<file path="config.mk">
export PLATFORM = asap7
export DESIGN_NAME = spu_sm_seq_flat
export DESIGN_NICKNAME = d
export VERILOG_FILES = /design/src/rtl/spu_sm_seq_if.sv /design/src/rtl/spu_sm_seq.sv /design/src/flat_wrapper.sv
export SDC_FILE = /design/constraint.sdc
export NUM_CORES = 1
export LEC_CHECK = 0
export ABC_CLOCK_PERIOD_IN_PS = 477
export BUFFER_PORTS_ARGS = -buffer_cell BUFx2_ASAP7_75t_R
export CORE_MARGIN = 3
export CORE_UTILIZATION = 40
export CORNER = BC
export CTS_BUF_LIST = BUFx8_ASAP7_75t_R
export CTS_CLUSTER_DIAMETER = 40
export DETAILED_ROUTE_END_ITERATION = 8
export GPL_TIMING_DRIVEN = 0
export PLACE_DENSITY = 0.67
export SLEW_MARGIN = 20
export SYNTH_ARGS = -nofsm -noshare
export SYNTH_HDL_FRONTEND = slang
export SYNTH_SLANG_ARGS = --single-unit
</file>
<file path="constraint.sdc">
# times in ps, capacitances in fF
create_clock -name core_clk -period 477 [get_ports core_clk]
set_clock_uncertainty 20 [all_clocks]
set_input_delay 23.85 -clock core_clk [delete_from_list [all_inputs] [get_ports core_clk]]
set_output_delay 23.85 -clock core_clk [all_outputs]
set_load 1 [all_outputs]
</file>
<file path="src/rtl/spu_sm_seq_if.sv">
// gbuf port and lane-datapath strobes of the softmax sequencer.
// master = sequencer side, slave = gbuf/datapath side.
interface spu_sm_seq_if #(
    parameter int ADDR_WIDTH = 12,
    parameter int LANES      = 4,
    parameter int DATA_WIDTH = 32
);
    logic                        sm_gbuf_ren;
    logic [ADDR_WIDTH-1:0]       sm_gbuf_raddr;
    logic                        sm_gbuf_wen;
    logic [ADDR_WIDTH-1:0]       sm_gbuf_waddr;
    logic [LANES*DATA_WIDTH-1:0] sm_gbuf_wdata;
    logic [1:0]                  dp_pass;
    logic                        dp_vld;
    logic                        dp_row_first;
    logic                        dp_recip_start;
    logic                        dp_recip_done;
    logic [LANES*DATA_WIDTH-1:0] dp_wdata;

    modport master (
        output sm_gbuf_ren, sm_gbuf_raddr, sm_gbuf_wen, sm_gbuf_waddr, sm_gbuf_wdata,
        output dp_pass, dp_vld, dp_row_first, dp_recip_start,
        input  dp_recip_done, dp_wdata
    );
    modport slave (
        input  sm_gbuf_ren, sm_gbuf_raddr, sm_gbuf_wen, sm_gbuf_waddr, sm_gbuf_wdata,
        input  dp_pass, dp_vld, dp_row_first, dp_recip_start,
        output dp_recip_done, dp_wdata
    );
endinterface

</file>
<file path="src/rtl/spu_sm_seq.sv">
// Softmax row sequencer: MAX, EXP, RECI, NORM passes over gbuf rows.
// Optional SM_SKIP_MAX_EN adds cfg_skip_max to start each row directly in EXP.
module spu_sm_seq #(
    parameter int ADDR_WIDTH = 12,
    parameter int LANES      = 4,
    parameter int DATA_WIDTH = 32,
    parameter int RLATENCY   = 1,
    parameter int EXP_LAT    = 3,
    parameter int MUL_LAT    = 2
) (
    input  logic                  core_clk,
    input  logic                  rst_n,
    input  logic                  sm_start,
    input  logic                  sm_abort,
    output logic                  sm_busy,
    output logic                  sm_end,
    input  logic [ADDR_WIDTH-1:0] cfg_rows,
    input  logic [ADDR_WIDTH-1:0] cfg_words,
    input  logic [ADDR_WIDTH-1:0] cfg_im_base,
    input  logic [ADDR_WIDTH-1:0] cfg_om_base,
    input  logic [ADDR_WIDTH-1:0] cfg_im_stride,
    input  logic [ADDR_WIDTH-1:0] cfg_om_stride,
`ifdef SM_SKIP_MAX_EN
    input  logic                  cfg_skip_max,
`endif
    spu_sm_seq_if.master          bus
);
    localparam int CW = ADDR_WIDTH + 8;
    localparam int ED = RLATENCY + EXP_LAT;
    localparam int ND = RLATENCY + MUL_LAT;

    typedef enum logic [2:0] {S_IDLE, S_MAX, S_EXP, S_RECI, S_NORM, S_EMPTY} state_t;

    state_t                state_q, state_d;
    logic [CW-1:0]         cnt_q, cnt_d;
    logic [ADDR_WIDTH-1:0] wcnt_q, wcnt_d;
    logic [ADDR_WIDTH-1:0] rows_q, rows_d, words_q, words_d;
    logic [ADDR_WIDTH-1:0] in_base_q, in_base_d, out_base_q, out_base_d;
    logic [ADDR_WIDTH-1:0] im_stride_q, im_stride_d, om_stride_q, om_stride_d;
    logic                  skip_q, skip_d, end_q, end_d;
    logic [RLATENCY-1:0]   vld_pipe_q, vld_pipe_d, rf_pipe_q, rf_pipe_d;
    logic [ED-1:0]         wexp_pipe_q, wexp_pipe_d;
    logic [ND-1:0]         wnorm_pipe_q, wnorm_pipe_d;

    logic [LANES*DATA_WIDTH-1:0] wdata;
    logic [CW-1:0] words_ext, max_last, exp_last, norm_last;
    logic          in_pass, ren, wen, row_first_in;
    state_t        first_st;

    assign words_ext = CW'(words_q);
    assign max_last  = words_ext + CW'(RLATENCY) - CW'(1);
    assign exp_last  = words_ext + CW'(ED) - CW'(1);
    assign norm_last = words_ext + CW'(ND) - CW'(1);
    assign first_st  = skip_q ? S_EXP : S_MAX;

    // Reads lead each pass; pipes drain inside the pass, so taps only see own-pass reads.
    assign in_pass      = (state_q == S_MAX) || (state_q == S_EXP) || (state_q == S_NORM);
    assign ren          = in_pass && (cnt_q < words_ext) && !sm_abort;
    assign row_first_in = ren && (cnt_q == '0) && (state_q == first_st);
    assign wen          = !sm_abort &&
                          (((state_q == S_EXP)  && wexp_pipe_q[ED-1]) ||
                           ((state_q == S_NORM) && wnorm_pipe_q[ND-1]));

    assign wdata              = bus.dp_wdata;
    assign bus.sm_gbuf_wdata  = wdata;
    assign bus.sm_gbuf_ren    = ren;
    assign bus.sm_gbuf_raddr  = ren ? (((state_q == S_NORM) ? out_base_q : in_base_q)
                                       + cnt_q[ADDR_WIDTH-1:0]) : '0;
    assign bus.sm_gbuf_wen    = wen;
    assign bus.sm_gbuf_waddr  = wen ? (out_base_q + wcnt_q) : '0;
    assign bus.dp_vld         = vld_pipe_q[RLATENCY-1] && !sm_abort;
    assign bus.dp_row_first   = rf_pipe_q[RLATENCY-1] && !sm_abort;
    assign bus.dp_recip_start = (state_q == S_RECI) && (cnt_q == '0) && !sm_abort;
    assign sm_busy            = (state_q != S_IDLE);
    assign sm_end             = end_q;

    always_comb begin
        bus.dp_pass = 2'd0;
        if (!sm_abort) begin
            case (state_q)
                S_MAX:   bus.dp_pass = 2'd1;
                S_EXP:   bus.dp_pass = 2'd2;
                S_NORM:  bus.dp_pass = 2'd3;
                default: bus.dp_pass = 2'd0;
            endcase
        end
    end

    always_comb begin
        state_d      = state_q;
        cnt_d        = cnt_q + CW'(1);
        wcnt_d       = wen ? wcnt_q + ADDR_WIDTH'(1) : wcnt_q;
        rows_d       = rows_q;
        words_d      = words_q;
        in_base_d    = in_base_q;
        out_base_d   = out_base_q;
        im_stride_d  = im_stride_q;
        om_stride_d  = om_stride_q;
        skip_d       = skip_q;
        end_d        = 1'b0;
        vld_pipe_d   = RLATENCY'({vld_pipe_q, ren});
        rf_pipe_d    = RLATENCY'({rf_pipe_q, row_first_in});
        wexp_pipe_d  = ED'({wexp_pipe_q, ren && (state_q == S_EXP)});
        wnorm_pipe_d = ND'({wnorm_pipe_q, ren && (state_q == S_NORM)});

        case (state_q)
            S_IDLE: begin
                cnt_d  = '0;
                wcnt_d = '0;
                if (sm_start) begin
                    rows_d      = cfg_rows;
                    words_d     = cfg_words;
                    in_base_d   = cfg_im_base;
                    out_base_d  = cfg_om_base;
                    im_stride_d = cfg_im_stride;
                    om_stride_d = cfg_om_stride;
`ifdef SM_SKIP_MAX_EN
                    skip_d = cfg_skip_max;
`else
                    skip_d = 1'b0;
`endif
                    if (cfg_rows == '0 || cfg_words == '0) state_d = S_EMPTY;
                    else state_d = skip_d ? S_EXP : S_MAX;
                end
            end
            S_EMPTY: begin
                state_d = S_IDLE;
                cnt_d   = '0;
                end_d   = 1'b1;
            end
            S_MAX: if (cnt_q == max_last) begin
                state_d = S_EXP;
                cnt_d   = '0;
                wcnt_d  = '0;
            end
            S_EXP: if (cnt_q == exp_last) begin
                state_d = S_RECI;
                cnt_d   = '0;
                wcnt_d  = '0;
            end
            S_RECI: begin
                // cnt only marks the first RECI cycle for the start pulse
                cnt_d = CW'(1);
                if (bus.dp_recip_done) begin
                    state_d = S_NORM;
                    cnt_d   = '0;
                end
            end
            S_NORM: if (cnt_q == norm_last) begin
                cnt_d      = '0;
                wcnt_d     = '0;
                in_base_d  = in_base_q + im_stride_q;
                out_base_d = out_base_q + om_stride_q;
                rows_d     = rows_q - ADDR_WIDTH'(1);
                if (rows_q == ADDR_WIDTH'(1)) begin
                    state_d = S_IDLE;
                    end_d   = 1'b1;
                end else begin
                    state_d = first_st;
                end
            end
            default: state_d = S_IDLE;
        endcase

        if (sm_abort) begin
            state_d      = S_IDLE;
            cnt_d        = '0;
            wcnt_d       = '0;
            end_d        = 1'b0;
            vld_pipe_d   = '0;
            rf_pipe_d    = '0;
            wexp_pipe_d  = '0;
            wnorm_pipe_d = '0;
        end
    end

    always_ff @(posedge core_clk or negedge rst_n) begin
        if (!rst_n) begin
            state_q      <= S_IDLE;
            cnt_q        <= '0;
            wcnt_q       <= '0;
            rows_q       <= '0;
            words_q      <= '0;
            in_base_q    <= '0;
            out_base_q   <= '0;
            im_stride_q  <= '0;
            om_stride_q  <= '0;
            skip_q       <= 1'b0;
            end_q        <= 1'b0;
            vld_pipe_q   <= '0;
            rf_pipe_q    <= '0;
            wexp_pipe_q  <= '0;
            wnorm_pipe_q <= '0;
        end else begin
            state_q      <= state_d;
            cnt_q        <= cnt_d;
            wcnt_q       <= wcnt_d;
            rows_q       <= rows_d;
            words_q      <= words_d;
            in_base_q    <= in_base_d;
            out_base_q   <= out_base_d;
            im_stride_q  <= im_stride_d;
            om_stride_q  <= om_stride_d;
            skip_q       <= skip_d;
            end_q        <= end_d;
            vld_pipe_q   <= vld_pipe_d;
            rf_pipe_q    <= rf_pipe_d;
            wexp_pipe_q  <= wexp_pipe_d;
            wnorm_pipe_q <= wnorm_pipe_d;
        end
    end
endmodule

</file>
<file path="src/flat_wrapper.sv">
// flat-port wrapper written by rule: the top's interface ports become plain ports
module spu_sm_seq_flat 
#(
    parameter int ADDR_WIDTH = 12,
    parameter int LANES      = 4,
    parameter int DATA_WIDTH = 32,
    parameter int RLATENCY   = 1,
    parameter int EXP_LAT    = 3,
    parameter int MUL_LAT    = 2
)
  (core_clk, rst_n, sm_start, sm_abort, sm_busy, sm_end, cfg_rows, cfg_words, cfg_im_base, cfg_om_base, cfg_im_stride, cfg_om_stride, bus_sm_gbuf_ren, bus_sm_gbuf_raddr, bus_sm_gbuf_wen, bus_sm_gbuf_waddr, bus_sm_gbuf_wdata, bus_dp_pass, bus_dp_vld, bus_dp_row_first, bus_dp_recip_start, bus_dp_recip_done, bus_dp_wdata);
  spu_sm_seq_if #(.ADDR_WIDTH(ADDR_WIDTH), .LANES(LANES), .DATA_WIDTH(DATA_WIDTH)) bus_i ();
  input  logic core_clk;
  input  logic rst_n;
  input  logic sm_start;
  input  logic sm_abort;
  output logic sm_busy;
  output logic sm_end;
  input  logic [ADDR_WIDTH-1:0] cfg_rows;
  input  logic [ADDR_WIDTH-1:0] cfg_words;
  input  logic [ADDR_WIDTH-1:0] cfg_im_base;
  input  logic [ADDR_WIDTH-1:0] cfg_om_base;
  input  logic [ADDR_WIDTH-1:0] cfg_im_stride;
  input  logic [ADDR_WIDTH-1:0] cfg_om_stride;
  output wire logic [$bits(bus_i.sm_gbuf_ren)-1:0] bus_sm_gbuf_ren;
  output wire logic [$bits(bus_i.sm_gbuf_raddr)-1:0] bus_sm_gbuf_raddr;
  output wire logic [$bits(bus_i.sm_gbuf_wen)-1:0] bus_sm_gbuf_wen;
  output wire logic [$bits(bus_i.sm_gbuf_waddr)-1:0] bus_sm_gbuf_waddr;
  output wire logic [$bits(bus_i.sm_gbuf_wdata)-1:0] bus_sm_gbuf_wdata;
  output wire logic [$bits(bus_i.dp_pass)-1:0] bus_dp_pass;
  output wire logic [$bits(bus_i.dp_vld)-1:0] bus_dp_vld;
  output wire logic [$bits(bus_i.dp_row_first)-1:0] bus_dp_row_first;
  output wire logic [$bits(bus_i.dp_recip_start)-1:0] bus_dp_recip_start;
  input wire logic [$bits(bus_i.dp_recip_done)-1:0] bus_dp_recip_done;
  input wire logic [$bits(bus_i.dp_wdata)-1:0] bus_dp_wdata;
  assign bus_sm_gbuf_ren = bus_i.sm_gbuf_ren;
  assign bus_sm_gbuf_raddr = bus_i.sm_gbuf_raddr;
  assign bus_sm_gbuf_wen = bus_i.sm_gbuf_wen;
  assign bus_sm_gbuf_waddr = bus_i.sm_gbuf_waddr;
  assign bus_sm_gbuf_wdata = bus_i.sm_gbuf_wdata;
  assign bus_dp_pass = bus_i.dp_pass;
  assign bus_dp_vld = bus_i.dp_vld;
  assign bus_dp_row_first = bus_i.dp_row_first;
  assign bus_dp_recip_start = bus_i.dp_recip_start;
  assign bus_i.dp_recip_done = bus_dp_recip_done;
  assign bus_i.dp_wdata = bus_dp_wdata;
  spu_sm_seq #(.ADDR_WIDTH(ADDR_WIDTH), .LANES(LANES), .DATA_WIDTH(DATA_WIDTH), .RLATENCY(RLATENCY), .EXP_LAT(EXP_LAT), .MUL_LAT(MUL_LAT)) u_core (.core_clk(core_clk), .rst_n(rst_n), .sm_start(sm_start), .sm_abort(sm_abort), .sm_busy(sm_busy), .sm_end(sm_end), .cfg_rows(cfg_rows), .cfg_words(cfg_words), .cfg_im_base(cfg_im_base), .cfg_om_base(cfg_om_base), .cfg_im_stride(cfg_im_stride), .cfg_om_stride(cfg_om_stride), .bus(bus_i));
endmodule
</file>
After elaboration in Yosys (flattened, before gate mapping)
Index checks and enable logic that the tools add are counted.

word-level totals
  bits in registers = 117
  bits of input ports = 205
  output and inout bits = 161
  word-level logic and storage cells = 115

operators by class
  add/sub/neg operators = 13
  magnitude comparators = 1
  equal/unequal tests = 16
  mux-type cells = 43
  reduce and logical (&&, ||, !) cells = 28

operators by type and width
  operator                                                              count
  12-bit two-way mux                                                    14
  20-bit one-hot mux with 5 select lines                                1
  20-bit two-way mux                                                    4
  12-bit one-hot mux with 2 select lines                                3
  20-bit == test                                                        3
  20-bit by 1-bit subtractor with 20-bit output, second input constant  3
  12-bit adder                                                          4
  12-bit one-hot mux with 4 select lines                                1
  12-bit zero test                                                      2
  3-bit two-way mux                                                     8
  20-bit by 1-bit adder with 20-bit output, second input constant       1
  20-bit zero test                                                      1
  20-bit by 12-bit less-than comparator with 1-bit output               1
  3-bit inequality test, second input constant                          5
  3-bit one-hot mux with 5 select lines                                 1
  12-bit by 1-bit adder with 13-bit output, second input constant       1
  12-bit by 2-bit adder with 13-bit output, second input constant       1
  12-bit by 3-bit adder with 13-bit output, second input constant       1
  1-bit logical AND                                                     13
  12-bit by 1-bit adder with 12-bit output, second input constant       1
  12-bit by 1-bit == test with 1-bit output, second input constant      1
  12-bit by 1-bit subtractor with 12-bit output, second input constant  1
  1-bit two-way mux                                                     7
  3-bit by 2-bit == test with 1-bit output, second input constant       2
  other kinds (16)                                                      21

Longest topological paths before layout
Gate-level depths: netlist of run 1.

  depth after elaboration = 8
  depth in mapped cells = 18
  gate-level depth less buffers = 17

Worst setup path after synthesis of run 1
OpenSTA, ideal clock, no wires.

  path kind = register to output
  from = reg u_core.out_base_q[0]
  to = out bus_sm_gbuf_waddr[11]
  data arrival time = 352.1 ps
  data required time = 433.2 ps
  path slack = 81.1 ps
  cell stages (with the launch flop) = 17
  cells stage by stage = DFFASRHQNx1 -> BUFx2 -> OR2x2 -> FAx1 -> INVx1 -> FAx1 -> FAx1 -> INVx1 -> FAx1 -> MAJx2 -> MAJx2 -> MAJx2 -> MAJx2 -> MAJx2 -> MAJx2 -> XNOR2x2 -> AND2x2

on the way
  longest elaborated chain between the ends = 2

RTL lines
  item                    line                RTL
  from (decl)             spu_sm_seq.sv:38    logic [ADDR_WIDTH-1:0] in_base_q, in_base_d, out_base_q, out_base_d;
  from (signal assigned)  spu_sm_seq.sv:201   out_base_q <= out_base_d;
  12-bit adder            spu_sm_seq.sv:70    assign bus.sm_gbuf_waddr = wen ? (out_base_q + wcnt_q) : '0;
  12-bit two-way mux      spu_sm_seq.sv:70
  to (decl)               flat_wrapper.sv:28  output wire logic [$bits(bus_i.sm_gbuf_waddr)-1:0] bus_sm_gbuf_waddr;

No other way between the ends.

Worst setup path in the final report of run 1
Ends and elaborated chain as after synthesis.

==> summary.md, run 1 <==
| Metric | Value |
|---|---|
| Run status | `finished, final reports clean` |
| Final nets | `1859` |
| Actual slew at the worst max-slew pin | `133.4 ps` |
| Worst hold slack | `1.385 ps` |
| CTS Root Cell | `BUFx8` |
| Post-Route Utilization | `55.34%` |
| N_diodes | `0` |
| Largest net degree at the start of global routing | `44` |
| GRT Overall Usage | `9.241%` |
| Die Span X | `24.49 um` |
| Die height | `24.49 um` |
| Register area share after synthesis | `32.43%` |
| Core Box Area | `333.1 um^2` |
| Primary FF master, synth | `DFFASRHQNx1` |
| Setup crit start kind | `register` |
| CTS Buf Count | `17` |
| Syn Inst Count | `1044` |
| Worst Path Class, Setup | `reg -> out` |
| Post-Syn Area | `136.7 um^2` |
| Placed cells | `1532` |
| PwrDens | `13840 mW/mm^2` |
| Total wire length | `4.738 mm` |
| Clk sink count | `117` |
| Max IR drop VDD | `4.029 mV` |
| Synth unique cells | `46` |
| Biggest area consumer among synthesized cells | `DFFASRHQNx1` |
| DRT Pass-1 Iters | `4` |
| Placed cell areas | `163.6 um^2` |
| P&R area growth vs syn | `34.80%` |
| Cell mode on critical path | `MAJx2` |
| Critical path endpoint category | `output port` |
| Global-route wire length before repair | `6.769 mm` |
| CP max FO | `5` |
| Final hold vios | `0` |
| CTS max path bufs | `2` |
| Area fraction of the dominant cell type after synthesis | `32.43%` |
| Via count | `12110` |
| Cell row count | `67` |
| Per-cell routed wire length | `2.651 um` |
| Post-route ant nets | `0` |
| Share of cells above drive strength 1 | `55.66%` |
| Finished Cell Area | `184.3 um^2` |
| Max Clk Rate | `2151 MHz` |
| Gpl congestion | `0.5749` |
| Crit-path cells | `BUFx6f -> OR2x2 -> FAx1 -> INVx1 -> FAx1 -> FAx1 -> INVx1 -> FAx1 -> MAJx2 -> MAJx2 -> MAJx2 -> MAJx2 -> MAJx2 -> MAJx2 -> XNOR2x2 -> AND2x2 -> BUFx3` |
| Initial drt markers | `184` |
| Area contributors post-synth | `DFFASRHQNx1 (32%), BUFx2 (9.6%), XNOR2x2 (6.1%), AO21x1 (5.3%), MAJx2 (4.8%)` |
| Leakage power | `104.3 nW` |
| Detailed-route vias per instance | `6.778` |
| Worst-path clk slew | `13 ps` |
| Hold crit path type | `in -> reg` |
| CP Data Arrival Time | `421 ps` |
| Max-cap viol count | `0` |
| DRC viols | `0` |
| Max incr delay on CP | `42 ps` |
| Final worst path period need | `464.8 ps` |
| Setup-failing EPs final | `0` |
| Final Cycle Share | `97.45%` |
| Clock Latency Late Sink | `51 ps` |
| Multi-input logic area | `74.68 um^2` |
| Io pins | `366` |
| Critical Path RT | `433 ps` |
| Starting Density | `41.05%` |
| Syn_area_per_cell | `0.1310 um^2` |
| H-tree depth | `4` |
| TritonCTS clock tree | `done` |
| Sequential Area | `44.35 um^2` |
| Vias in the first global route | `11330` |
| CP max-delay cell | `DFFASRHQNx1` |
| #FFs+latches synth | `117` |
| Post-synth ARST share | `100.0%` |
| Fin. max-slew vios | `0` |
| Slew headroom | `58.30%` |
| Final HPWL DP | `3.865 mm` |
| Die area | `599.7 um^2` |
| Fill cell count | `1777` |
| Ys Warns | `1` |
| Non-filler cells, final | `1787` |
| IO buf count | `236` |
| Total global routing overflow | `0` |
==> metal layers <==
layer / GRT usage (%) / wire length (um) / vias to the layer above
M1: - / - / 4475
M4: 5.619 / 743 / 265
M2: 17.26 / 1397 / 6426
M3: 17.30 / 2094 / 945
M5: 5.530 / 502 / 2
M7: 0 / 0 / -
M6: 0 / 1 / 0
==> cells by family (layout without fill, tap and decap cells) <==
family | count (synthesis) | after routing | synth area share [%]
AND/OR/NAND/NOR | 295 | 295 | 19.98
XOR/XNOR | 78 | 78 | 9.159
adder cells (fa/ha/maj) | 64 | 64 | 6.888
other | 1 | 117 | 0.03199
flip-flops | 117 | 117 | 32.43
AO/OA/AOI/OAI | 228 | 228 | 18.58
buffers and inverters | 261 | 754 | 12.92
==> through the flow <==
stage	setup WS (ps)	setup TNS, ps	power (W)
global placement	52.60	0	0.002075
global route	-1.971	-1.971	0.002637
floorplan	81.06	0	0.001860
CTS	0.8647	0	0.002541
finish	12.17	0	0.002552
detailed placement	50.19	0	0.002086
==> Yosys cell counts, types with 3 or more instances <==
cell	instances
XOR2x2	25
INVx1	65
NOR2x1	61
AO22x1	4
AND3x2	5
NOR3x1	3
XNOR2x2	52
BUFx2	181
OA211x2	18
AND4x1	13
OAI21x1	33
MAJx2	50
BUFx3	8
FAx1	14
AND3x1	45
DFFASRHQNx1	117
OR3x1	45
OAI22x1	11
AOI21x1	25
OR2x2	14
OR4x1	11
AO21x1	83
AND5x1	5
BUFx6f	4
AND2x2	36
OR5x1	8
OA21x2	20
AO221x1	7
AOI22x1	19
NAND2x1	42
==> power by group <==
group	switching, W	internal, W	leakage (nW)
Sequential	0.000160	0.000489	13.0
Combinational	0.000735	0.000814	87.7
Clock	0.000163	0.000192	3.54
Total	0.00106	0.00149	104
==> flip-flops by register name (all words and copies together) (netlist names) <==
name,cells
u_core.in_base_q,12
u_core.cnt_q,20
u_core.wcnt_q,12
u_core.words_q,12
u_core.wnorm_pipe_q,3
u_core.vld_pipe_q,1
u_core.wexp_pipe_q,4
u_core.out_base_q,12
u_core.sm_end,1
u_core.om_stride_q,12
u_core.im_stride_q,12
u_core.rf_pipe_q,1
u_core.state_q,3
u_core.rows_q,12
==> layout make-up <==
cell class	instances	area share (%)
Multi-Input combinational cell	665	40.51
Sequential cell	117	24.06
Timing Repair Buffer	461	18.58
Buffer	196	8.084
Tie cell	117	2.776
Tap cell	134	2.120
Clock buffer	19	1.803
Inverter	65	1.542
Clock inverter	13	0.5220
==> worst max-delay path, delay by kind of cell (launching register included) <==
| family | cells | cell delay (ps) |
|---|---|---|
| and+or+nand+nor | 2 | 32 |
| xor gates and xnor gates | 1 | 20 |
| DFF | 1 | 42 |
| buffers and inverters | 4 | 60 |
| adders and majority gates | 10 | 215 |
==> placed cells by master, fill, tap and decap left out, types with 3 or more instances in the layout <==
master	count
AND4x1	13
INVx2	5
NAND2x1	42
BUFx6f	5
AND3x2	5
FAx1	14
AND3x1	45
DFFASRHQNx1	117
XNOR2x2	52
OR4x1	11
OR3x1	45
AOI22x1	19
OA21x2	20
OAI21x1	33
AOI21x1	25
NOR3x1	3
AO21x1	83
OR2x2	14
AO22x1	4
BUFx3	18
BUFx8	19
BUFx2	629
NOR2x1	61
MAJx2	50
XOR2x2	25
AND2x2	36
OA211x2	18
AO221x1	7
TIEHIx1	117
OAI22x1	11
OR5x1	8
INVx3	4
AND5x1	5
INVx1	65
==> repair_timing <==
item | 4_1_cts | 5_1_grt
hold buffers | 212 | 3
endpoints found under the hold margin | 126 | 3
setup endpoints to repair | 1 | 1
setup buffers | 1 | 7
pin swaps | 1 | 4
gates resized for setup | 0 | 3
==> worst paths after layout <==
check                                       from                endpoint  slack, ps  cells after the start
max reg2reg                 u_core.out_base_q[0]   u_core.out_base_q[11]         51                     19
min reg2reg                u_core.wexp_pipe_q[1]   u_core.wexp_pipe_q[2]         10                      1
min in group asynchronous                  rst_n  u_core.wnorm_pipe_q[2]          2                      5
max in group asynchronous                  rst_n  u_core.om_stride_q[11]        374                      5
max                         u_core.out_base_q[0]   bus_sm_gbuf_waddr[11]         12                     17
min                            cfg_om_stride[10]  u_core.om_stride_q[10]          1                      5
(Power assumes the default switching activity.)
==> run 2: changes to the inputs <==
--- a/config.mk
+++ b/config.mk
@@ -7,14 +7,15 @@
 export LEC_CHECK = 0
 export ABC_CLOCK_PERIOD_IN_PS = 477
 export BUFFER_PORTS_ARGS = -buffer_cell BUFx2_ASAP7_75t_R
+export CELL_PAD_IN_SITES_DETAIL_PLACEMENT = 1
+export CELL_PAD_IN_SITES_GLOBAL_PLACEMENT = 2
 export CORE_MARGIN = 3
-export CORE_UTILIZATION = 40
+export CORE_UTILIZATION = 33
 export CORNER = BC
 export CTS_BUF_LIST = BUFx8_ASAP7_75t_R
 export CTS_CLUSTER_DIAMETER = 40
 export DETAILED_ROUTE_END_ITERATION = 8
-export GPL_TIMING_DRIVEN = 0
-export PLACE_DENSITY = 0.67
+export PLACE_DENSITY_LB_ADDON = 0.1
 export SLEW_MARGIN = 20
 export SYNTH_ARGS = -nofsm -noshare
 export SYNTH_HDL_FRONTEND = slang
==> run 2 against run 1 <==
Against the previous run:
- die area up 16%
- utilization down 15 points
- combinational power shrank 9%
- maximum frequency increased by 0.94%
- routed wire length down 11%
- first-iteration DRC count is 15% higher
- largest cell class unchanged
==> summary.md, run 2 (synthesis gave the netlist of run 1 again) <==
| Metric | Value |
|---|---|
| Run status | `finished, final reports clean` |
| Routed wl M3 | `1.810 mm` |
| Via count | `10410` |
| RSZ-0062 raised after global routing | `yes` |
| # resized after CTS | `0` |
| Finished Cell Area | `162.8 um^2` |
| Die height | `26.36 um` |
| Post-route ant nets | `0` |
| Power share of the clock group | `14.5%` |
| Final hold vios | `0` |
| PwrDens | `15130 mW/mm^2` |
| Final worst path period need | `460.5 ps` |
| Fin. max-slew vios | `0` |
| Total wire length | `4.195 mm` |
| CTS Buf Count | `17` |
| Register bank with the most flops | `u_core.cnt_q` |
| Max-cap viol count | `0` |
| Final Cycle Share | `96.54%` |
| Leakage power | `88.77 nW` |
| CP max-delay cell | `DFFASRHQNx1` |
| P_int | `0.001438 W` |
| R2R setup slack | `61 ps` |
| N_diodes | `0` |
| R2R Path Start | `u_core.out_base_q[0]` |
| Max reg flops | `20` |
| Die area | `694.6 um^2` |
| Setup TNS | `0 ps` |
| DRC viols | `0` |
| H-tree depth | `4` |
| Starting Density | `33.71%` |
| Clock Latency Late Sink | `50 ps` |
| P&R area growth vs syn | `19.05%` |
| Core Box Area | `405.7 um^2` |
| Worst-path clk slew | `11 ps` |
| CP max FO | `4` |
| TritonCTS clock tree | `done` |
| Worst Path Class, Setup | `reg -> out` |
| Share of cells above drive strength 1 | `46.22%` |
| Final nets | `1568` |
| Setup crit start kind | `register` |
| IO buf count | `109` |
| Fill cell count | `2595` |
| Commonest non-fill, non-tap cell in the layout | `BUFx2` |
| Hold endpoint | `u_core.out_base_q[7]` |
| Reg2reg end | `u_core.out_base_q[11]` |
| Setup-failing EPs final | `0` |
| Max IR drop VDD | `3.207 mV` |
| Largest net degree at the start of global routing | `73` |
| Max incr delay on CP | `50 ps` |
| Hold crit path type | `in -> reg` |
| Clk sink count | `117` |
| DRT Pass-1 Iters | `4` |
| Routed wire length on M4 | `409 um` |
| CTS max path bufs | `2` |
| Switch share | `41.65%` |
| DP Worst Slack | `56.15 ps` |
| Actual slew at the worst max-slew pin | `169.6 ps` |
| Sw power | `0.001026 W` |
| HP Start | `cfg_om_base[7]` |
| M2 WL | `1.633 mm` |
| Critical Path RT | `433 ps` |
| Final worst-path setup slack | `16.49 ps` |
| Detailed-route vias per instance | `6.901` |
| Crit-path cells | `OR2x2 -> FAx1 -> INVx1 -> FAx1 -> FAx1 -> INVx1 -> FAx1 -> MAJx2 -> MAJx2 -> MAJx2 -> MAJx2 -> MAJx2 -> MAJx2 -> XNOR2x2 -> AND2x2 -> BUFx2` |
| Combinational Power Share | `57.1%` |
| Slew headroom | `47.00%` |
| Die Span X | `26.36 um` |
| Cell row count | `74` |
| Cell mode on critical path | `MAJx2` |
| Vias in the first global route | `9813` |
| Flop pwr share | `28.4%` |
| Total global routing overflow | `0` |
| Global-route wire length before repair | `6.053 mm` |
| CTS Root Cell | `BUFx8` |
| Hold Path Depth | `6` |
| Critical path endpoint category | `output port` |
| Io pins | `366` |
| Per-cell routed wire length | `2.780 um` |
| Initial drt markers | `211` |
| GRT Overall Usage | `7.058%` |
| R2R depth | `18` |
| Post-Route Utilization | `40.13%` |
| CP Data Arrival Time | `417 ps` |
| Max Clk Rate | `2172 MHz` |
| Commonest cells after routing, fill and taps aside | `BUFx2 (346), DFFASRHQNx1 (117), TIEHIx1 (117)` |
| Placed cell areas | `141.0 um^2` |
| Gpl congestion | `0.5450` |
| Final HPWL DP | `3.117 mm` |
run 2: power by group through the flow:
stage / Sequential, W / Clock (W) / Combinational, W
floorplan: 0.000624 / 0 / 0.00124
global placement: 0.000707 / 0 / 0.00130
detailed placement: 0.000709 / 0 / 0.00130
CTS: 0.000702 / 0.000364 / 0.00141
global route: 0.000716 / 0.000377 / 0.00148
finish: 0.000700 / 0.000357 / 0.00141
run 2: through the flow:
stage | total power (W) | hold slack [ps] | instances
2_1_floorplan | 0.001860 | -13.05 | 1160
3_3_place_gp | 0.002009 | 12.75 | 1237
3_5_place_dp | 0.002010 | 13.21 | 1237
4_1_cts | 0.002476 | 0.04264 | 1500
5_1_grt | 0.002569 | 0.3031 | 1509
6_report | 0.002464 | 3.038 | 1509
run 2: how the worst max path moves through the flow:
stage / startpoint / endpoint / slack [ps] / cells after the start
finish: u_core.wcnt_q[0] / bus_sm_gbuf_waddr[11] / 16 / 16
global route: u_core.out_base_q[0] / bus_sm_gbuf_waddr[11] / -0.7 / 16
CTS: u_core.wcnt_q[0] / bus_sm_gbuf_waddr[11] / 0.3 / 16
detailed placement: u_core.wcnt_q[0] / bus_sm_gbuf_waddr[11] / 56 / 16
global placement: u_core.wcnt_q[0] / bus_sm_gbuf_waddr[11] / 58 / 16
floorplan: u_core.out_base_q[0] / bus_sm_gbuf_waddr[11] / 81 / 16
run 2: cell type report:
type / count / area, um^2 / share of cell area (%)
Clock buffer: 20 / 3.499 / 2.149
Timing Repair Buffer: 366 / 27.21 / 16.71
Tap cell: 148 / 4.316 / 2.651
Clock inverter: 11 / 0.7144 / 0.4388
Tie cell: 117 / 5.118 / 3.143
Inverter: 65 / 2.843 / 1.746
Multi-Input combinational cell: 665 / 74.75 / 45.92
Sequential cell: 117 / 44.35 / 27.24
run 2: worst max-delay path, delay by kind of cell (launching register included):
| kind | cells | cell delay, ps |
|---|---|---|
| flops | 1 | 50 |
| fa+ha+maj | 10 | 220 |
| simple gates | 2 | 36 |
| xor+xnor | 1 | 20 |
| buf+inv | 3 | 41 |
run 2: metal layers:
metal	GRT usage [%]	vias to the layer above	part of all wire, %
M4	3.672	293	9.7
M7	0.3677	-	0.60
M1	-	3891	-
M2	14.83	5850	39
M6	0.3707	10	0.45
M5	3.308	40	7.1
M3	12.58	329	43
run 2: repair_timing:
| item | in CTS | in global routing |
|---|---|---|
| hold endpoints to repair | 146 | 6 |
| setup buffers | 0 | 3 |
| hold buffers | 232 | 6 |
| setup endpoints to repair | 0 | 2 |
==> run 3: changes to the inputs <==
--- a/config.mk
+++ b/config.mk
@@ -6,15 +6,15 @@
 export NUM_CORES = 1
 export LEC_CHECK = 0
 export ABC_CLOCK_PERIOD_IN_PS = 477
-export BUFFER_PORTS_ARGS = -buffer_cell BUFx2_ASAP7_75t_R
 export CELL_PAD_IN_SITES_DETAIL_PLACEMENT = 1
 export CELL_PAD_IN_SITES_GLOBAL_PLACEMENT = 2
 export CORE_MARGIN = 3
-export CORE_UTILIZATION = 33
+export CORE_UTILIZATION = 40
 export CORNER = BC
 export CTS_BUF_LIST = BUFx8_ASAP7_75t_R
 export CTS_CLUSTER_DIAMETER = 40
 export DETAILED_ROUTE_END_ITERATION = 8
+export DONT_BUFFER_PORTS = 1
 export PLACE_DENSITY_LB_ADDON = 0.1
 export SLEW_MARGIN = 20
 export SYNTH_ARGS = -nofsm -noshare
==> run 3 against run 2 <==
Against the previous run:
- combinational power about the same
- utilization rose by 7.7 points
- clock-buffer cell count up 3
- register-to-register slack worse by 26 ps
- flip-flop and latch count did not move
- critical path depth decreased by 1
- non-clock buffer count fell by 47
- cell area down 2.1%
- via count grew 0.55%
- sequential power up 2%
- highest routed layer unchanged
==> summary.md, run 3 (synthesis gave the netlist of run 1 again) <==
| Metric | Value |
|---|---|
| Final Cycle Share | `95.71%` |
| TritonCTS clock tree | `done` |
| Slew headroom | `50.14%` |
| Vias in the first global route | `9476` |
| Initial drt markers | `199` |
| Post-Route Utilization | `47.86%` |
| CTS max path bufs | `2` |
| Worst-path clk slew | `12 ps` |
| Gpl congestion | `0.5601` |
| Starting Density | `41.05%` |
| M3 Usage GRT | `13.67%` |
| DRC viols | `0` |
| Clock Latency Late Sink | `49 ps` |
| Routed wire length on M4 | `520 um` |
| Power Total | `0.002529 W` |
| Total global routing overflow | `0` |
| Share of cells above drive strength 1 | `44.33%` |
| Critical path endpoint category | `output port` |
| Clk sink count | `117` |
| Setup TNS | `0 ps` |
| Io pins | `366` |
| HP Start | `sm_start` |
| GRT Overall Usage | `8.026%` |
| Via count | `10470` |
| Commonest cells after routing, fill and taps aside | `BUFx2 (299), DFFASRHQNx1 (117), TIEHIx1 (117)` |
| Final hold vios | `0` |
| GRT busiest layer | `M2` |
| Max Clk Rate | `2190 MHz` |
| Cell row count | `67` |
| CTS Root Cell | `BUFx8` |
| Setup crit start kind | `register` |
| Leakage power | `86.78 nW` |
| Total wire length | `4.172 mm` |
| CP Data Arrival Time | `413 ps` |
| Final HPWL DP | `3.008 mm` |
| Critical Path RT | `433 ps` |
| Setup-failing EPs final | `0` |
| Die Span X | `24.49 um` |
| M2 WL | `1.521 mm` |
| Max reg flops | `20` |
| N_diodes | `0` |
| Core Box Area | `333.1 um^2` |
| CP max FO | `6` |
| IO buf count | `0` |
| Global routing usage on M4 | `4.633%` |
| Hold crit path type | `in -> reg` |
| Fin. max-slew vios | `0` |
| Largest net degree at the start of global routing | `95` |
| Routed wl M3 | `1.695 mm` |
| Worst setup path startpoint | `u_core.out_base_q[0]` |
| Post-route ant nets | `0` |
| Max IR drop VDD | `3.730 mV` |
| Placed cell areas | `132.3 um^2` |
| M2 Use GR | `16.44%` |
| Actual slew at the worst max-slew pin | `159.5 ps` |
| Final nets | `1521` |
| Final worst path period need | `456.6 ps` |
| Commonest non-fill, non-tap cell in the layout | `BUFx2` |
| H-tree depth | `4` |
| Detailed-route vias per instance | `7.226` |
| Die height | `24.49 um` |
| P&R area growth vs syn | `16.59%` |
| R2R Path Start | `u_core.out_base_q[0]` |
| Max-cap viol count | `0` |
| Finished Cell Area | `159.4 um^2` |
| DRT Pass-1 Iters | `4` |
| Register bank with the most flops | `u_core.cnt_q` |
| CTS Buf Count | `17` |
| Run status | `finished, final reports clean` |
| Global-route wire length before repair | `5.863 mm` |
| RSZ-0062 raised after global routing | `no` |
| Die area | `599.7 um^2` |
| Worst Path Class, Setup | `reg -> out` |
| PwrDens | `15860 mW/mm^2` |
| Per-cell routed wire length | `2.879 um` |
## run 3: what timing repair did
item	CTS	global route
setup buffers	0	4
endpoints found under the setup margin	0	1
endpoints found under the hold margin	224	45
hold buffers	230	71
## run 3: layer usage
metal	up-vias	share of wire (%)
M7	-	0.31
M6	6	0.81
M5	56	9.3
M4	292	12
M3	443	41
M2	5874	36
M1	3799	-
## run 3: worst max-delay path, cell delays in order, from the launching register on
cell and delay [ps]:
DFFASRHQNx1 58, OR2x2 26, FAx1 15, INVx1 13, FAx1 24, FAx1 21
INVx1 14, FAx1 22, MAJx2 28, MAJx2 22, MAJx2 21, MAJx2 22
MAJx2 21, MAJx2 20, XNOR2x2 20, AND2x2 15
## run 3: path summary, 6_finish.rpt
kind                                          end  slack (ps)  cells after the start
max in group asynchronous  u_core.im_stride_q[10]         371                      5
max                         bus_sm_gbuf_waddr[11]          20                     15
min                             u_core.state_q[1]           3                      5
max reg2reg                 u_core.out_base_q[11]          35                     19
min reg2reg                 u_core.wexp_pipe_q[3]          13                      1
min in group asynchronous       u_core.vld_pipe_q          11                      5
## run 3: power by group
| part | switching (W) | internal (W) |
|---|---|---|
| clock network | 0.000159 | 0.000224 |
| logic | 0.000654 | 0.000780 |
| registers | 0.000223 | 0.000489 |
| total | 0.00104 | 0.00149 |
## run 3: layout make-up
class | count | area [um^2]
tie | 117 | 5.118
timing repair buffer | 319 | 23.84
inverter | 65 | 2.843
fill | 2304 | 173.7
clock buffer | 23 | 4.024
clock inverter | 9 | 0.5978
multi-input combinational | 665 | 74.75
tap | 134 | 3.907
sequential | 117 | 44.35
## run 3: per-stage QoR
stage / hold WS [ps] / std cells / setup WS (ps)
detailed placement: -5.125 / 1112 / 61.11
global route: 1.032 / 1449 / 3.809
global placement: -4.721 / 1112 / 64.06
CTS: -24.76 / 1374 / 6.144
floorplan: -13.05 / 1160 / 81.06
finish: 3.177 / 1449 / 20.45
